### config.mk
export PLATFORM = ihp-sg13g2
export DESIGN_NAME = wb_decoder_flat
export DESIGN_NICKNAME = d
export VERILOG_FILES = /design/src/rtl/wb_decoder_pkg.sv /design/src/rtl/wb_decoder_if.sv /design/src/rtl/wb_decoder_addr_match.sv /design/src/rtl/wb_decoder.sv /design/src/flat_wrapper.sv
export SDC_FILE = /design/constraint.sdc
export NUM_CORES = 1
export LEC_CHECK = 0
export CAP_MARGIN = 20
export CELL_PAD_IN_SITES_DETAIL_PLACEMENT = 0
export CELL_PAD_IN_SITES_GLOBAL_PLACEMENT = 1
export CORE_ASPECT_RATIO = 1.1
export CORE_MARGIN = 22
export CORE_UTILIZATION = 47
export DETAILED_ROUTE_END_ITERATION = 8
export DONT_BUFFER_PORTS = 1
export GPL_TIMING_DRIVEN = 1
export HOLD_SLACK_MARGIN = 0.1
export PLACE_DENSITY = 0.9
export RECOVER_POWER = 50
export SLEW_MARGIN = 10
export SYNTH_ARGS = -nofsm -noshare
export SYNTH_HDL_FRONTEND = slang
export SYNTH_SLANG_ARGS = --single-unit
### constraint.sdc
create_clock -name clk -period 1.7 [get_ports clk]
set_input_delay 0.17 -clock clk [delete_from_list [all_inputs] [get_ports clk]]
set_output_delay 0.17 -clock clk [all_outputs]
set_load 0.03 [all_outputs]
### src/rtl/wb_decoder_pkg.sv
`default_nettype none
// ============================================================================
// Module      : wb_decoder_pkg
// Description : Shared FSM encoding, slave count and error response word
//               for the Wishbone address decoder.
// Revision    : 1.0 - initial release
// ============================================================================
package wb_decoder_pkg;

    localparam int          NUM_SLAVES = 4;
    localparam int          SEL_W      = $clog2(NUM_SLAVES);
    localparam logic [31:0] ERR_DATA   = 32'hDEADBEEF;

    typedef enum logic [1:0] {
        IDLE   = 2'd0,
        ACTIVE = 2'd1,
        RESP   = 2'd2,
        ERR    = 2'd3
    } state_t;

    function automatic logic [NUM_SLAVES-1:0] slave_onehot(input logic [SEL_W-1:0] idx);
        logic [NUM_SLAVES-1:0] v;
        v      = '0;
        v[idx] = 1'b1;
        return v;
    endfunction

endpackage
`default_nettype wire

### src/rtl/wb_decoder_if.sv
`default_nettype none
// ============================================================================
// Module      : wb_decoder_if
// Description : Upstream master request/response and shared slave bus of the
//               decoder. The decoder takes the slave modport.
// Revision    : 1.0 - initial release
// ============================================================================
interface wb_decoder_if;

    logic [35:0]  m_adr_i;
    logic [31:0]  m_dat_i;
    logic [3:0]   m_sel_i;
    logic         m_we_i;
    logic         m_stb_i;
    logic         m_cyc_i;
    logic [31:0]  m_dat_o;
    logic         m_ack_o;

    logic [35:0]  s_adr_o;
    logic [31:0]  s_dat_o;
    logic [3:0]   s_sel_o;
    logic         s_we_o;
    logic [3:0]   s_cyc_o;
    logic [3:0]   s_stb_o;
    logic [127:0] s_dat_i;
    logic [3:0]   s_ack_i;

    modport slave (
        input  m_adr_i, m_dat_i, m_sel_i, m_we_i, m_stb_i, m_cyc_i,
        input  s_dat_i, s_ack_i,
        output m_dat_o, m_ack_o,
        output s_adr_o, s_dat_o, s_sel_o, s_we_o, s_cyc_o, s_stb_o
    );

    modport master (
        output m_adr_i, m_dat_i, m_sel_i, m_we_i, m_stb_i, m_cyc_i,
        output s_dat_i, s_ack_i,
        input  m_dat_o, m_ack_o,
        input  s_adr_o, s_dat_o, s_sel_o, s_we_o, s_cyc_o, s_stb_o
    );

endinterface
`default_nettype wire

### src/rtl/wb_decoder_addr_match.sv
`default_nettype none
// ============================================================================
// Module      : wb_addr_match
// Description : Masked compare of a request address against one region base.
// Revision    : 1.0 - initial release
// ============================================================================
module wb_addr_match #(
    parameter int AW = 36
) (
    input  logic [AW-1:0] adr,
    input  logic [AW-1:0] base,
    input  logic [AW-1:0] mask,
    output logic          hit
);

    assign hit = ((adr & mask) == base);

endmodule
`default_nettype wire

### src/rtl/wb_decoder.sv
`default_nettype none
// ============================================================================
// Module      : wb_decoder
// Description : Wishbone 1-to-4 address decoder with ack timeout and error
//               response. Optional error log under WB_DECODER_ERRLOG_EN.
// Revision    : 1.0 - initial release
// ============================================================================
module wb_decoder
    import wb_decoder_pkg::*;
#(
    parameter logic [35:0] BASE0   = 36'h0_0000_0000,
    parameter logic [35:0] BASE1   = 36'h1_0000_0000,
    parameter logic [35:0] BASE2   = 36'h2_0000_0000,
    parameter logic [35:0] BASE3   = 36'hF_0000_0000,
    parameter logic [35:0] MASK0   = 36'hF_0000_0000,
    parameter logic [35:0] MASK1   = 36'hF_0000_0000,
    parameter logic [35:0] MASK2   = 36'hF_0000_0000,
    parameter logic [35:0] MASK3   = 36'hF_0000_0000,
    parameter int          TIMEOUT = 255
) (
    input  logic        clk,
    input  logic        rst,
`ifdef WB_DECODER_ERRLOG_EN
    input  logic        err_clr,
    output logic        err_flag,
    output logic [35:0] err_adr,
    output logic [7:0]  err_cnt,
`endif
    wb_decoder_if.slave bus
);

    localparam logic [NUM_SLAVES*36-1:0] C_BASES   = {BASE3, BASE2, BASE1, BASE0};
    localparam logic [NUM_SLAVES*36-1:0] C_MASKS   = {MASK3, MASK2, MASK1, MASK0};
    localparam logic [15:0]              C_TIMEOUT = 16'(TIMEOUT);

    state_t                r_state;
    state_t                w_next;
    logic [NUM_SLAVES-1:0] w_hit;
    logic [SEL_W-1:0]      w_hit_idx;
    logic [SEL_W-1:0]      r_sel;
    logic                  w_accept;
    logic                  w_sel_ack;
    logic                  w_timeout;
    logic [15:0]           r_wait;
    logic [15:0]           w_wait_inc;
    logic                  r_m_ack;
    logic [31:0]           r_m_dat;
    logic [35:0]           r_s_adr;
    logic [31:0]           r_s_dat;
    logic [3:0]            r_s_sel;
    logic                  r_s_we;

    for (genvar k = 0; k < NUM_SLAVES; k++) begin : g_match
        wb_addr_match #(.AW(36)) u_match (
            .adr  (bus.m_adr_i),
            .base (C_BASES[k*36 +: 36]),
            .mask (C_MASKS[k*36 +: 36]),
            .hit  (w_hit[k])
        );
    end

    // Descending scan so the lowest hitting index is the one left standing
    always_comb begin
        w_hit_idx = '0;
        for (int k = NUM_SLAVES - 1; k >= 0; k--) begin
            if (w_hit[k]) w_hit_idx = SEL_W'(k);
        end
    end

    // While an error ack is still on the bus the master has not yet retired
    // that request, so its held strobe must not be taken as a new one.
    assign w_accept   = bus.m_cyc_i && bus.m_stb_i && !r_m_ack;
    assign w_sel_ack  = |(bus.s_ack_i & slave_onehot(r_sel));
    assign w_wait_inc = r_wait + 16'd1;
    assign w_timeout  = (w_wait_inc == C_TIMEOUT);

    always_ff @(posedge clk) begin
        if (rst) r_state <= IDLE;
        else     r_state <= w_next;
    end

    always_comb begin
        w_next = r_state;
        case (r_state)
            IDLE:    if (w_accept) w_next = (|w_hit) ? ACTIVE : ERR;
            ACTIVE: begin
                if (!bus.m_cyc_i)   w_next = IDLE;
                else if (w_sel_ack) w_next = RESP;
                else if (w_timeout) w_next = ERR;
            end
            RESP:    w_next = IDLE;
            ERR:     w_next = IDLE;
            default: w_next = IDLE;
        endcase
    end

    always_ff @(posedge clk) begin
        if (rst) begin
            r_m_ack <= 1'b0;
            r_m_dat <= '0;
            r_s_adr <= '0;
            r_s_dat <= '0;
            r_s_sel <= '0;
            r_s_we  <= 1'b0;
            r_sel   <= '0;
            r_wait  <= '0;
        end else begin
            r_m_ack <= 1'b0;
            case (r_state)
                IDLE: begin
                    if (w_accept) begin
                        r_s_adr <= bus.m_adr_i;
                        r_s_dat <= bus.m_dat_i;
                        r_s_sel <= bus.m_sel_i;
                        r_s_we  <= bus.m_we_i;
                        r_sel   <= w_hit_idx;
                        r_wait  <= '0;
                    end
                end
                ACTIVE: begin
                    if (bus.m_cyc_i) begin
                        if (w_sel_ack) begin
                            r_m_dat <= bus.s_dat_i[32*r_sel +: 32];
                            r_m_ack <= 1'b1;
                        end else begin
                            r_wait  <= w_wait_inc;
                        end
                    end
                end
                ERR: begin
                    r_m_dat <= ERR_DATA;
                    r_m_ack <= 1'b1;
                end
                default: ;
            endcase
        end
    end

    assign bus.m_ack_o = r_m_ack;
    assign bus.m_dat_o = r_m_dat;
    assign bus.s_adr_o = r_s_adr;
    assign bus.s_dat_o = r_s_dat;
    assign bus.s_sel_o = r_s_sel;
    assign bus.s_we_o  = r_s_we;
    assign bus.s_cyc_o = (r_state == ACTIVE) ? slave_onehot(r_sel) : '0;
    assign bus.s_stb_o = (r_state == ACTIVE) ? slave_onehot(r_sel) : '0;

`ifdef WB_DECODER_ERRLOG_EN
    logic        w_err_entry;
    logic [35:0] w_err_adr;
    logic        r_err_flag;
    logic [35:0] r_err_adr;
    logic [7:0]  r_err_cnt;

    // Unmapped requests enter ERR straight from IDLE, before r_s_adr loads
    assign w_err_entry = (w_next == ERR) && (r_state != ERR);
    assign w_err_adr   = (r_state == IDLE) ? bus.m_adr_i : r_s_adr;

    always_ff @(posedge clk) begin
        if (rst) begin
            r_err_flag <= 1'b0;
            r_err_adr  <= '0;
            r_err_cnt  <= '0;
        end else if (w_err_entry) begin
            r_err_flag <= 1'b1;
            r_err_adr  <= w_err_adr;
            if (r_err_cnt != 8'hFF) r_err_cnt <= r_err_cnt + 8'd1;
        end else if (err_clr) begin
            r_err_flag <= 1'b0;
            r_err_adr  <= '0;
            r_err_cnt  <= '0;
        end
    end

    assign err_flag = r_err_flag;
    assign err_adr  = r_err_adr;
    assign err_cnt  = r_err_cnt;
`endif

endmodule
`default_nettype wire

### src/flat_wrapper.sv
// flat-port wrapper written by rule: the top's interface ports become plain ports
module wb_decoder_flat import wb_decoder_pkg::*;
#(
    parameter logic [35:0] BASE0   = 36'h0_0000_0000,
    parameter logic [35:0] BASE1   = 36'h1_0000_0000,
    parameter logic [35:0] BASE2   = 36'h2_0000_0000,
    parameter logic [35:0] BASE3   = 36'hF_0000_0000,
    parameter logic [35:0] MASK0   = 36'hF_0000_0000,
    parameter logic [35:0] MASK1   = 36'hF_0000_0000,
    parameter logic [35:0] MASK2   = 36'hF_0000_0000,
    parameter logic [35:0] MASK3   = 36'hF_0000_0000,
    parameter int          TIMEOUT = 255
)
  (clk, rst, bus_m_adr_i, bus_m_dat_i, bus_m_sel_i, bus_m_we_i, bus_m_stb_i, bus_m_cyc_i, bus_s_dat_i, bus_s_ack_i, bus_m_dat_o, bus_m_ack_o, bus_s_adr_o, bus_s_dat_o, bus_s_sel_o, bus_s_we_o, bus_s_cyc_o, bus_s_stb_o);
  wb_decoder_if bus_i ();
  input  logic clk;
  input  logic rst;
  input wire logic [$bits(bus_i.m_adr_i)-1:0] bus_m_adr_i;
  input wire logic [$bits(bus_i.m_dat_i)-1:0] bus_m_dat_i;
  input wire logic [$bits(bus_i.m_sel_i)-1:0] bus_m_sel_i;
  input wire logic [$bits(bus_i.m_we_i)-1:0] bus_m_we_i;
  input wire logic [$bits(bus_i.m_stb_i)-1:0] bus_m_stb_i;
  input wire logic [$bits(bus_i.m_cyc_i)-1:0] bus_m_cyc_i;
  input wire logic [$bits(bus_i.s_dat_i)-1:0] bus_s_dat_i;
  input wire logic [$bits(bus_i.s_ack_i)-1:0] bus_s_ack_i;
  output wire logic [$bits(bus_i.m_dat_o)-1:0] bus_m_dat_o;
  output wire logic [$bits(bus_i.m_ack_o)-1:0] bus_m_ack_o;
  output wire logic [$bits(bus_i.s_adr_o)-1:0] bus_s_adr_o;
  output wire logic [$bits(bus_i.s_dat_o)-1:0] bus_s_dat_o;
  output wire logic [$bits(bus_i.s_sel_o)-1:0] bus_s_sel_o;
  output wire logic [$bits(bus_i.s_we_o)-1:0] bus_s_we_o;
  output wire logic [$bits(bus_i.s_cyc_o)-1:0] bus_s_cyc_o;
  output wire logic [$bits(bus_i.s_stb_o)-1:0] bus_s_stb_o;
  assign bus_i.m_adr_i = bus_m_adr_i;
  assign bus_i.m_dat_i = bus_m_dat_i;
  assign bus_i.m_sel_i = bus_m_sel_i;
  assign bus_i.m_we_i = bus_m_we_i;
  assign bus_i.m_stb_i = bus_m_stb_i;
  assign bus_i.m_cyc_i = bus_m_cyc_i;
  assign bus_i.s_dat_i = bus_s_dat_i;
  assign bus_i.s_ack_i = bus_s_ack_i;
  assign bus_m_dat_o = bus_i.m_dat_o;
  assign bus_m_ack_o = bus_i.m_ack_o;
  assign bus_s_adr_o = bus_i.s_adr_o;
  assign bus_s_dat_o = bus_i.s_dat_o;
  assign bus_s_sel_o = bus_i.s_sel_o;
  assign bus_s_we_o = bus_i.s_we_o;
  assign bus_s_cyc_o = bus_i.s_cyc_o;
  assign bus_s_stb_o = bus_i.s_stb_o;
  wb_decoder #(.BASE0(BASE0), .BASE1(BASE1), .BASE2(BASE2), .BASE3(BASE3), .MASK0(MASK0), .MASK1(MASK1), .MASK2(MASK2), .MASK3(MASK3), .TIMEOUT(TIMEOUT)) u_core (.clk(clk), .rst(rst), .bus(bus_i));
endmodule
Word level (Yosys, flattened, before mapping)
Cells that the tools add are included.
{"block": "classes", "add_sub_neg": 1, "mul": 0, "mux": 23, "div_mod_pow": 0, "bitwise": 1, "shift": 1, "n_eq_ne": 12, "reduce_logical": 15, "magnitude_cmp": 2}
{"op": "$shiftx A128 B8 Y32", "n": 1}
{"op": "$mux W32", "n": 2}
{"op": "$pmux W32 S2", "n": 1}
{"op": "$mux W16", "n": 3}
{"op": "$logic_not A36 Y1", "n": 1}
{"op": "$pmux W16 S2", "n": 1}
{"op": "$mux W2", "n": 9}
{"op": "$add A16 B1 Y16 const B", "n": 1}
{"op": "$eq A16 B8 Y1 const B", "n": 1}
{"op": "$reduce_or A4 Y1", "n": 2}
{"op": "$pmux W2 S3", "n": 1}
{"op": "$and A4 B4 Y4", "n": 1}
{"op": "$eq A2 B2 Y1 const B", "n": 2}
{"op": "$eq A4 B1 Y1 const B", "n": 1}
{"op": "$eq A4 B2 Y1 const B", "n": 1}
{"op": "$eq A4 B4 Y1 const B", "n": 1}
{"op": "$mux W4", "n": 1}
{"op": "$ne A2 B1 Y1 const B", "n": 2}
{"op": "$ne A2 B2 Y1 const B", "n": 2}
{"op": "$ne A4 B2 Y1 const B", "n": 1}
{"op": "$reduce_and A2 Y1", "n": 2}
{"op": "$reduce_and A4 Y1", "n": 1}
{"op": "$reduce_bool A2 Y1", "n": 2}
{"op": "$logic_and A1 B1 Y1", "n": 3}
{"op": "10 further kinds", "n": 12}
{"block": "word_totals", "output_inout_bits": 114, "register_bits": 126, "ram_bits": 0, "inputBits": 209, "mem_bits_ro": 0, "elab_cells": 64, "latch_bits": 0, "mem_count": 0}

Logic depth before layout (Yosys ltp)
Gate-level depths: netlist of run 1.
{"block": "logic_depth", "ltp_word": 9, "depth_mapped": 7, "depth_no_buf": 5}

Hierarchy
From an unflattened synthesis of run 1, not the netlist that was laid out.
{"block": "unflattened", "hier_cells": 1007, "area_unflattened_um2": 15587.5}
{"mod": "wb_decoder", "area_per_inst_um2": 11748.2, "seq_area_each_um2": 6172.6, "cells_per_inst": 671, "instances": 1}
{"mod": "wb_addr_match", "area_per_inst_um2": 959.8, "seq_area_each_um2": 0.0, "cells_per_inst": 84, "instances": 4}

Worst setup path after synthesis of run 1
Ideal clock, no wire load.
{"block": "synth_path", "path_kind": "flip-flop to output port", "startpoint": "register u_core.r_sel[0]", "endpoint": "output bus_s_stb_o[1]", "n_path_buf": 3, "stages_incl_launch_ff": 6, "arrival_time_ns": 1.143, "setup_slack_ns": 0.387, "t_required_ns": 1.530, "cell_sequence": "dfrbpq_1 buf_16 buf_1 inv_1 nor3_1 buf_1"}
{"block": "synth_between", "elab_chain_len": 5, "elab_cells_between_ends": 6, "classes_between": "2 x order compare; 3 x mux; 1 x reduce/logical"}
{"item": "start: declaration", "line": "wb_decoder.sv:40", "source": "logic [SEL_W-1:0] r_sel;"}
{"item": "start signal: assignment", "line": "wb_decoder.sv:116", "source": "r_sel <= w_hit_idx;"}
{"item": "$lt A2 B3 Y1 or $ge A2 B1 Y1 (tied branches)"}
{"item": "$logic_and A1 B1 Y1"}
{"item": "$mux W1"}
{"item": "$demux W1 S2 *"}
{"item": "$mux W4 *"}
{"item": "end: declaration", "line": "flat_wrapper.sv:33", "source": "output wire logic [$bits(bus_i.s_stb_o)-1:0] bus_s_stb_o;"}
Mark *: on every way between the ends. The rest lies on a longest branch, timed or not.

Worst setup path in the final report of run 1
{"block": "layout_path", "startpoint": "register u_core.r_m_ack, in the netlist u_core.bus.m_ack_o", "endpoint": "register u_core.r_s_adr[32], in the netlist u_core.bus.s_adr_o[32]"}
{"block": "layout_between", "elab_chain_len": 3}
{"item": "start: declaration", "line": "wb_decoder.sv:46", "source": "logic r_m_ack;"}
{"item": "start signal: assignment", "line": "wb_decoder.sv:99", "source": "r_m_ack <= 1'b0;"}
{"item": "start signal: assignment", "line": "wb_decoder.sv:108", "source": "r_m_ack <= 1'b0;"}
{"item": "start signal: assignment", "line": "wb_decoder.sv:124", "source": "r_m_ack <= 1'b1;"}
{"item": "$logic_not A1 Y1", "line": "wb_decoder.sv:72", "source": "assign w_accept = bus.m_cyc_i && bus.m_stb_i && !r_m_ack;"}
{"item": "$logic_and A1 B1 Y1", "line": "wb_decoder.sv:72"}
{"item": "$reduce_and A2 Y1 (no source line)"}
{"item": "end signal: assignment", "line": "wb_decoder.sv:112", "source": "r_s_adr <= bus.m_adr_i;"}
{"item": "end: declaration", "line": "wb_decoder.sv:48", "source": "logic [35:0] r_s_adr;"}
No other way between the ends.
A chain may end at the register's enable or synchronous reset.

==> flow_summary.json, run 1 <==
{
  "nFillCells": 1025,
  "yosys.area_share.simple_pct": 22.0,
  "initial_core_util_pct": 48.1,
  "crit_type": "flip-flop to flip-flop",
  "die_width_um": 195,
  "r2r-start": "u_core.bus.m_ack_o",
  "clk_transition_reported_paths_ns": 0.02,
  "synth_compound_area_share_pct": 8.74,
  "final_cell_mix": "168 x dlygate4sd3_1, 164 x nand2_1, 126 x tiehi, 125 x dfrbpq_1, 102 x a21oi_1",
  "die_area_um2": 40900,
  "hold_viol_final": 0,
  "power.density_nw_per_um2": 514,
  "ys.flop_type": "dfrbpq_1",
  "p_leak_nw": 614,
  "grt_max_degree": 76,
  "place_inst": 800,
  "whs_endpoint": "u_core.bus.m_dat_o[1]",
  "num_vias": 6602,
  "fin_nets": 1253,
  "skew_ns": 0.00888,
  "remaining_drc_errors": 0,
  "layout_setup_ws_ns": 0.0680,
  "tap_cells": 0,
  "critPathMaxFanout": 6,
  "min_period_ns": 1.63,
  "synth_cell_types": 30,
  "synth.mux.area_fraction_pct": 11.0,
  "dp_hpwl_mm": 24.7,
  "drtPass1Iterations": 5,
  "min-delay-path-class": "input port to flip-flop",
  "dp_slack_ns": 0.232,
  "root_buffer": "buf_8",
  "first_global_vias": 6349,
  "ff2ff_path_depth": 8,
  "max_slew_margin_pct": 86.0,
  "yosysTopAreaCellShare_pct": 52.6,
  "r2r_end": "u_core.bus.s_adr_o[32]",
  "holdWs_ns": 0.115,
  "numCtsBuffers": 49,
  "required_ns": 1.95,
  "fin_cells": 1044,
  "cts_tree": "done",
  "violations": "fanout limit",
  "portBuffers": 0,
  "final_common_cell": "dlygate4sd3_1",
  "post_dp_cell_area_um2": 12600,
  "vdd_drop_max_uv": 12700,
  "finalCritPeriodShare_pct": 96.0,
  "slew_viol_final": 0,
  "synth_largest_area_cell": "dfrbpq_1",
  "final_area_um2": 17100,
  "drtIter0Drc": 405,
  "synth_seq_cells": 126,
  "endpoint_kind": "flip-flop",
  "clock.fmax_mhz": 613,
  "core-area_um2": 24400,
  "antenna_found_initial": 0,
  "syn2layout_area_growth_pct": 45.6,
  "final_layout_size_suffix_gt1_share_pct": 7.09,
  "ys_top_cells_by_area": "dfrbpq_1 53%, mux4_1 11%, nand2_1 10%",
  "synth_warnings": 1,
  "clkSinkCount": 126,
  "place_congestion": 0.680,
  "hold_depth": 3,
  "layout.area.seq_um2": 6170,
  "start_kind": "flip-flop",
  "tightest_slew_ns": 0.351,
  "netlist_instances": 671,
  "grt_pass1_wl_mm": 53.4,
  "total_power_w": 0.00878,
  "drv_fanout": 1,
  "syn_area_um2": 11700,
  "clockBufferDepth": 3,
  "multi_input_area_um2": 4950,
  "via_per_inst": 6.32,
  "holdCritStartpoint": "bus_s_dat_i[1]",
  "num_antenna_cells": 0,
  "setup_violations": 0,
  "fp-row-count": 43,
  "status": "complete, but fails checks",
  "seq_area_frac_synth_pct": 52.6,
  "clock_latency_ns": 0.37,
  "cap_violations": 0,
  "synth.avg_cell_area_um2": 17.5,
  "die_h_um": 210,
  "regToRegSetupSlack_ns": 0.07,
  "synthXorXnorAreaFrac_pct": 0.371,
  "htree_levels": 5,
  "grt-ovfl-total": 0,
  "grt_use_total_pct": 11.8,
  "ant_nets": 0,
  "wl_per_cell_um": 35.6,
  "synth_comb_area_leader": "simple AND/OR/NAND/NOR gates",
  "finalWirelength_mm": 37.1,
  "worstPathArrival_ns": 1.88,
  "ios": 323
}
## critical path: stages, from the launching register on
cell and delay [ns]:
dfrbpq_1 0.25, nand2b_1 0.17, nor3_2 0.14, buf_1 0.13, buf_2 0.13, buf_1 0.13, nand2_1 0.08, a21oi_1 0.09
dlygate4sd3_1 0.38
## where the power goes
group / total (W) / internal [W] / switching [W]
Clock: 0.00391 / 0.00279 / 0.00113
Combinational: 0.000562 / 0.000320 / 0.000242
Sequential: 0.00431 / 0.00415 / 0.000153
## logic make-up after synthesis
group | after synthesis
other | 1
buffers and inverters | 76
AND/OR/NAND/NOR | 317
AO/OA/AOI/OAI | 113
flip-flops | 126
XOR/XNOR | 3
multiplexers | 35
## metrics by stage
step,util (%),TNS (ns)
after floorplan,-,0
after global placement,51.7,0
after detailed placement,51.7,0
after CTS,69.1,0
after global routing,70.0,-0.00315
final,70.0,0
## layer usage
metal,vias up,routed length [µm],track usage (%)
Metal5,-,0,0
Metal4,0,2280,1.10
Metal3,314,14600,16.0
Metal2,3209,20200,32.2
Metal1,3079,-,-
## cells in the mapped netlist, types with 3 or more instances
cell type,n
nand2_1,164
dfrbpq_1,126
a21oi_1,102
nor3_1,63
buf_1,44
nor2_1,41
mux4_1,33
buf_2,14
inv_1,14
nand3_1,14
o21ai_1,10
nand4_1,9
nand2b_1,5
and2_1,4
nor3_2,3
nor4_1,3
## worst max path at each step
stage / from / end / slack (ns) / cells after the start
after floorplan: u_core.r_sel[0] / bus_s_stb_o[1] / 0.39 / 5
final: u_core.bus.m_ack_o / u_core.bus.s_adr_o[32] / 0.07 / 8
after CTS: u_core.r_sel[1] / u_core.bus.m_dat_o[7] / 0.02 / 7
after global routing: u_core.bus.m_ack_o / u_core.bus.s_adr_o[32] / -0.003 / 8
after global placement: u_core.bus.m_ack_o / u_core.r_sel[1] / 0.30 / 7
after detailed placement: u_core.bus.m_ack_o / u_core.r_sel[1] / 0.23 / 7
## sequential cells by signal (all words and copies together), names as in the netlist
signal	count
u_core.bus.s_sel_o	4
u_core.r_state	2
u_core.bus.s_we_o	1
u_core.r_sel	2
u_core.bus.m_ack_o	1
u_core.bus.m_dat_o	32
u_core.bus.s_adr_o	36
u_core.bus.s_dat_o	32
u_core.r_wait	16
## area by class of cell
| cell class | count | area share, % |
|---|---|---|
| clock buffer | 49 | 8.80 |
| clock inverter | 2 | 0.0637 |
| inverter | 14 | 0.446 |
| multi-input combinational | 468 | 29.0 |
| sequential | 126 | 36.1 |
| tie | 126 | 5.35 |
| timing repair buffer | 259 | 20.3 |
## what timing repair did
action,4_1_cts,5_1_grt
setup buffers,0,12
gates resized for setup,0,12
hold buffers,168,0
endpoints found under the setup margin,0,44
endpoints found under the hold margin,126,0
(Power assumes the default switching activity.)
==> inputs of run 2 (changes only) <==
--- a/config.mk
+++ b/config.mk
@@ -10,14 +10,15 @@
 export CELL_PAD_IN_SITES_GLOBAL_PLACEMENT = 1
 export CORE_ASPECT_RATIO = 1.1
 export CORE_MARGIN = 22
-export CORE_UTILIZATION = 47
+export CORE_UTILIZATION = 49
 export DETAILED_ROUTE_END_ITERATION = 8
 export DONT_BUFFER_PORTS = 1
 export GPL_TIMING_DRIVEN = 1
 export HOLD_SLACK_MARGIN = 0.1
-export PLACE_DENSITY = 0.9
+export PLACE_DENSITY = 0.92
 export RECOVER_POWER = 50
 export SLEW_MARGIN = 10
 export SYNTH_ARGS = -nofsm -noshare
 export SYNTH_HDL_FRONTEND = slang
+export SYNTH_HIERARCHICAL = 1
 export SYNTH_SLANG_ARGS = --single-unit
==> run 2 against run 1 <==
Compared with the run above:
- the run still ends with fanout limit unresolved
- synthesized cell count increased by 50%
- critical path depth decreased by 1
- die area increased by 21%
- utilization increased by 2.1 points
- sequential power about the same
- first-iteration DRC count increased by 33%
- sequential share of layout area decreased by 8.9 points
- routed wire length increased by 17%
- combinational power increased by 45%
- register-to-register slack about the same
- global-route usage decreased by 0.58 points
- largest cell class is now multi-input gates
- largest power group unchanged
==> flow_summary.json, run 2 <==
{
  "initial_core_util_pct": 49.5,
  "dp_hpwl_mm": 30.6,
  "tap_cells": 0,
  "clock_latency_ns": 0.37,
  "total_power_w": 0.00904,
  "slew_viol_final": 0,
  "die_width_um": 214,
  "grt_max_degree": 69,
  "slowest_stage": "dlygate4sd3_1",
  "wl_metal4_mm": 1.89,
  "place_congestion": 0.665,
  "critPathMaxFanout": 8,
  "setup_violations": 0,
  "synth_seq_cells": 126,
  "finalCritPeriodShare_pct": 95.4,
  "clkSinkCount": 126,
  "cts_tree": "done",
  "crit_type": "flip-flop to flip-flop",
  "clockBufferDepth": 3,
  "hold_viol_final": 0,
  "nFillCells": 1412,
  "htree_levels": 5,
  "synth_comb_area_leader": "simple AND/OR/NAND/NOR gates",
  "critPathLaunch": "u_core/r_sel[0]",
  "synth_cell_types": 33,
  "synth_warnings": 8,
  "grt_pass1_wl_mm": 62.5,
  "required_ns": 1.95,
  "final_core_util_pct": 72.1,
  "path_cells": "mux4_1, nand3b_1, buf_2, a21oi_1, o21ai_1, a21oi_1, dlygate4sd3_1",
  "max_slew_margin_pct": 85.3,
  "min-delay-path-class": "input port to flip-flop",
  "final_layout_size_suffix_gt1_share_pct": 7.15,
  "yosysMostFrequentCell": "nand2_1",
  "synth.mux.area_fraction_pct": 8.30,
  "status": "complete, but fails checks",
  "path_delay_family": "buffers and inverters",
  "vdd_drop_max_uv": 9890,
  "root_buffer": "buf_8",
  "cpPeakStageDelay_ns": 0.37,
  "portBuffers": 0,
  "num_vias": 8425,
  "clock.fmax_mhz": 617,
  "drv_fanout": 1,
  "die_h_um": 231,
  "place_inst": 1425,
  "syn2layout_area_growth_pct": 45.6,
  "start_kind": "flip-flop",
  "violations": "fanout limit",
  "synth.top_cells.by_count": "269 x nand2_1, 126 x dfrbpq_1, 122 x a21oi_1, 112 x xnor2_1, 55 x buf_1",
  "layout.area.seq_um2": 6170,
  "dr_wl_metal3_mm": 17.7,
  "ys.flop_type": "dfrbpq_1",
  "crit_top_cell": "a21oi_1",
  "final_cell_mix": "269 x nand2_1, 266 x tielo, 148 x tiehi, 145 x dlygate4sd3_1, 126 x dfrbpq_1",
  "ant_nets": 0,
  "numCtsBuffers": 49,
  "metal2Wirelength_mm": 24.0,
  "r2r-start": "u_core/r_sel[0]",
  "worstPathArrival_ns": 1.87,
  "wl_per_cell_um": 26.6,
  "synth_compound_area_share_pct": 9.00,
  "fin_cells": 1637,
  "tightest_slew_ns": 0.369,
  "fin_nets": 1846,
  "remaining_drc_errors": 0,
  "drtIter0Drc": 538,
  "first_global_vias": 8169,
  "ys_top_cells_by_area": "dfrbpq_1 40%, nand2_1 13%, xnor2_1 10%",
  "grt-ovfl-total": 0,
  "drtPass1Iterations": 4,
  "holdCritStartpoint": "bus_s_dat_i[22]",
  "ios": 323,
  "fp-row-count": 49,
  "endpoint_kind": "flip-flop",
  "antenna_found_initial": 0,
  "min_period_ns": 1.62,
  "largest_reg_flops": 36,
  "synthXorXnorAreaFrac_pct": 13.7,
  "die_area_um2": 49500,
  "power.density_nw_per_um2": 398,
  "core-area_um2": 31500,
  "yosys.area_share.simple_pct": 25.7,
  "netlist_instances": 1007,
  "clk_transition_reported_paths_ns": 0.02,
  "syn_area_um2": 15600,
  "cap_violations": 0,
  "seq_area_frac_synth_pct": 39.6,
  "critical_path_buf_inv_count": 2,
  "final_common_cell": "nand2_1",
  "finalWirelength_mm": 43.6,
  "synth.avg_cell_area_um2": 15.5,
  "p_leak_nw": 713,
  "grt_use_total_pct": 11.2,
  "skew_ns": 0.00577,
  "via_per_inst": 5.15,
  "yosysTopAreaCellShare_pct": 39.6,
  "multi_input_area_um2": 8860,
  "num_antenna_cells": 0,
  "synth_largest_area_cell": "dfrbpq_1"
}
[run 2: cell count changes in the layout (fill, tap and decap cells not counted), sizes merged, moves of 6 or more]
cell / before / now
nand2: 164 / 309
tiehi: 126 / 148
nor4: 3 / 35
dlygate4sd3: 168 / 145
nand2b: 5 / 24
nor2: 41 / 27
xor2: 1 / 35
nand4: 9 / 20
xnor2: 2 / 112
nor3: 66 / 27
a21oi: 102 / 122
tielo: 0 / 266
o21ai: 10 / 31
inv: 16 / 10
[run 2: kinds of logic after synthesis]
logic type,Yosys count
XOR/XNOR,147
other,2
AO/OA/AOI/OAI,154
multiplexers,35
buffers and inverters,72
flip-flops,126
AND/OR/NAND/NOR,471
[run 2: power breakdown]
| part | switching [W] | internal (W) |
|---|---|---|
| combinational | 0.000388 | 0.000429 |
| sequential | 0.000150 | 0.00415 |
| clock | 0.00113 | 0.00279 |
| total | 0.00167 | 0.00737 |
[run 2: cell type report]
| type | instances | area share (%) |
|---|---|---|
| clock buffer | 49 | 6.63 |
| multi-input combinational | 807 | 39.1 |
| inverter | 8 | 0.192 |
| clock inverter | 2 | 0.0480 |
| sequential | 126 | 27.2 |
| timing repair buffer | 231 | 13.6 |
| tie | 414 | 13.2 |
[run 2: worst paths after layout]
| check | to | slack, ns | depth (start not counted) |
|---|---|---|---|
| max | u_core/r_wait[10] | 0.08 | 7 |
| min | u_core/bus.m_dat_o[22] | 0.15 | 3 |
| max reg2reg | u_core/r_wait[10] | 0.08 | 7 |
| min reg2reg | u_core/r_wait[12] | 0.33 | 2 |
[run 2: stage by stage]
step	area, µm²	hold WS [ns]	TNS (ns)	setup slack [ns]
2_1_floorplan	18600	0.276	0	0.176
3_3_place_gp	18600	0.276	0	0.261
3_5_place_dp	18600	0.280	0	0.285
4_1_cts	22500	0.101	0	0.00929
5_1_grt	22700	0.118	-0.00591	-0.00591
6_report	22700	0.147	0	0.0786
[run 2: routing by layer]
metal   track usage, %  share of wire [%]  up-vias
Metal1               -                  -     4401
Metal5               0              0.051        -
Metal3            16.1                 41      257
Metal2            29.6                 55     3761
Metal4           0.638                4.3        6
[run 2: worst register-to-register path: cells and delay by family, from the launching register on]
kind / cells / stage delay, ns
AOI/OAI and AO/OA: 3 / 0.21
buffers and inverters: 2 / 0.55
DFF: 1 / 0.21
muxes: 1 / 0.30
and+or+nand+nor: 1 / 0.23
[run 2: timing repair]
item,4_1_cts,5_1_grt
endpoints found under the hold margin,126,0
resized for setup,0,14
endpoints found under the setup margin,0,51
setup buffers,0,5
hold buffers,145,0
==> inputs of run 3 (changes only) <==
--- a/config.mk
+++ b/config.mk
@@ -5,12 +5,13 @@
 export SDC_FILE = /design/constraint.sdc
 export NUM_CORES = 1
 export LEC_CHECK = 0
+export ABC_AREA = 1
 export CAP_MARGIN = 20
 export CELL_PAD_IN_SITES_DETAIL_PLACEMENT = 0
 export CELL_PAD_IN_SITES_GLOBAL_PLACEMENT = 1
 export CORE_ASPECT_RATIO = 1.1
 export CORE_MARGIN = 22
-export CORE_UTILIZATION = 49
+export CORE_UTILIZATION = 48
 export DETAILED_ROUTE_END_ITERATION = 8
 export DONT_BUFFER_PORTS = 1
 export GPL_TIMING_DRIVEN = 1
==> run 3 against run 2 <==
Compared with the run above:
- count of clock-buffer cells in the layout is the same
- routed wire length grew 25%
- global-route usage grew 1.7 points
- via count grew 22%
- utilization grew 1.2 points
- synthesized cell count grew 20%
- cell area grew 6.0%
- critical path type unchanged
- synthesized area grew 2.7%
- the run ends with fanout limit, setup timing unresolved
- final cell count grew 17%
==> flow_summary.json, run 3 <==
{
  "worstPathArrival_ns": 2.08,
  "synth_seq_cells": 126,
  "root_buffer": "buf_8",
  "min-delay-path-class": "input port to flip-flop",
  "dp_slack_ns": 0.0592,
  "start_kind": "flip-flop",
  "syn_area_um2": 16000,
  "remaining_drc_errors": 0,
  "status": "complete, but fails checks",
  "regToRegSetupSlack_ns": -0.13,
  "final_cell_mix": "292 x tielo, 204 x nand2_1, 173 x dlygate4sd3_1, 154 x tiehi",
  "min_period_ns": 1.83,
  "die_width_um": 218,
  "clock_latency_ns": 0.37,
  "cap_violations": 0,
  "critPathMaxFanout": 7,
  "clockBufferDepth": 3,
  "ff2ff_path_depth": 11,
  "core-area_um2": 32800,
  "hold_viol_final": 0,
  "clock.fmax_mhz": 547,
  "vdd_drop_max_uv": 14200,
  "htree_levels": 5,
  "synth.avg_cell_area_um2": 13.3,
  "largest_reg_flops": 36,
  "skew_ns": 0.00602,
  "grt_use_total_pct": 12.9,
  "yosysTopAreaCellShare_pct": 38.5,
  "rsz0062_at_grt": "true",
  "crit_end": "u_core/bus.m_dat_o[24]",
  "die_area_um2": 51400,
  "syn2layout_area_growth_pct": 50.2,
  "fp-row-count": 50,
  "clk_transition_reported_paths_ns": 0.02,
  "grt_pass1_wl_mm": 73.8,
  "slew_viol_final": 0,
  "drtPass1Iterations": 5,
  "num_vias": 10300,
  "r2r_end": "u_core/bus.m_dat_o[24]",
  "grt-ovfl-total": 0,
  "portBuffers": 0,
  "seq_area_frac_synth_pct": 38.5,
  "antenna_found_initial": 0,
  "yosysMostFrequentCell": "nand2_1",
  "final_common_cell": "tielo",
  "r2r-start": "u_core/r_sel[1]",
  "drtIter0Drc": 986,
  "first_global_vias": 9481,
  "ant_nets": 0,
  "layout_setup_ws_ns": -0.129,
  "finalCritPeriodShare_pct": 108,
  "netlist_instances": 1204,
  "power.density_nw_per_um2": 395,
  "multi_input_area_um2": 8680,
  "layout.area.seq_um2": 6170,
  "synth.top_cells.by_count": "206 x nand2_1, 129 x a21oi_1, 129 x inv_1, 126 x dfrbpq_1, 110 x o21ai_1",
  "num_antenna_cells": 0,
  "drv_fanout": 1,
  "synth_largest_area_cell": "dfrbpq_1",
  "max_slew_margin_pct": 88.3,
  "critPathLaunch": "u_core/r_sel[1]",
  "setup_violations": 6,
  "required_ns": 1.95,
  "numCtsBuffers": 49,
  "place_congestion": 0.722,
  "final_core_util_pct": 73.2,
  "die_h_um": 236,
  "endpoint_kind": "flip-flop",
  "clkSinkCount": 126,
  "fin_nets": 2128,
  "final_layout_size_suffix_gt1_share_pct": 9.90,
  "ios": 323,
  "cts_tree": "done",
  "p_leak_nw": 733,
  "initial_core_util_pct": 48.8,
  "synth_cell_types": 32,
  "via_per_inst": 5.34,
  "violations": "fanout limit, setup timing",
  "dp_hpwl_mm": 33.0,
  "synth_warnings": 8,
  "grt_max_degree": 29,
  "tightest_slew_ns": 0.293,
  "wl_per_cell_um": 28.3,
  "tap_cells": 0,
  "tns_ns": -0.248,
  "ys.flop_type": "dfrbpq_1",
  "finalWirelength_mm": 54.2,
  "nFillCells": 1453,
  "crit_type": "flip-flop to flip-flop",
  "holdWs_ns": 0.181,
  "ys_top_cells_by_area": "dfrbpq_1 39%, nand2_1 9.3%, xnor2_1 7.9%"
}
[run 3: per-stage QoR]
step,instances,instance area [µm²],total power [W]
after CTS,1899,23700,0.00935
final,1919,24100,0.00951
after floorplan,1648,19200,0.00503
after global placement,1679,19400,0.00514
after global routing,1919,24100,0.00979
after detailed placement,1679,19400,0.00516
[run 3: per-layer routing]
layer   vias up  routed length, µm  track usage (%)
Metal1     5006                  -                -
Metal2     4398              25200             31.5
Metal3      770              22500             19.8
Metal4       79               6120             1.65
Metal5        -                468            0.101
[run 3: logic make-up (layout without fill, tap and decap cells)]
logic type / Yosys count / in the layout / share of synthesized area, %
compound gates: 298 / 298 / 18.1
xor+xnor: 127 / 127 / 11.5
buf+inv: 191 / 462 / 7.34
flops: 126 / 126 / 38.5
other cells: 2 / 446 / 0.0906
simple gates: 460 / 460 / 24.4
[run 3: worst min-delay path by stage]
stage	start	to	slack (ns)	depth (start not counted)
2_1_floorplan	u_core/r_wait[8]	u_core/r_wait[8]	0.27	2
3_3_place_gp	rst	u_core/bus.m_dat_o[18]	0.24	1
3_5_place_dp	rst	u_core/bus.m_dat_o[22]	0.24	1
4_1_cts	bus_s_dat_i[59]	u_core/bus.m_dat_o[27]	0.10	4
5_1_grt	bus_s_dat_i[18]	u_core/bus.m_dat_o[18]	0.17	4
6_report	bus_s_dat_i[18]	u_core/bus.m_dat_o[18]	0.18	4
[run 3: what timing repair did]
action | 4_1_cts | 5_1_grt
setup buffers | 0 | 12
endpoints found under the hold margin | 123 | 4
gates resized for setup | 0 | 47
hold buffers | 169 | 5
endpoints found under the setup margin | 0 | 46
[run 3: cell type report]
class / instances / share of cell area (%)
multi-input cells: 885 / 36.1
flip-flops and latches: 126 / 25.7
repair buffers: 276 / 15.4
tie cells: 446 / 13.5
clock buffers: 49 / 6.25
inverters: 135 / 3.12
clock inverters: 2 / 0.0453
[run 3: report_power, final]
part           switching (W)  internal (W)  total (W)
Combinational       0.000541      0.000485    0.00103
Sequential          0.000246       0.00423    0.00448
Clock                0.00122       0.00279    0.00401
Total                0.00201       0.00750    0.00951
[run 3: worst max-delay path: stages (launching register included)]
cell	delay, ns
dfrbpq_1	0.19
nand2_1	0.07
inv_1	0.06
a22oi_1	0.13
nand2_2	0.09
nand2_1	0.09
inv_2	0.11
nor2_2	0.19
buf_4	0.17
nand2_1	0.09
a21oi_1	0.12
dlygate4sd3_1	0.40
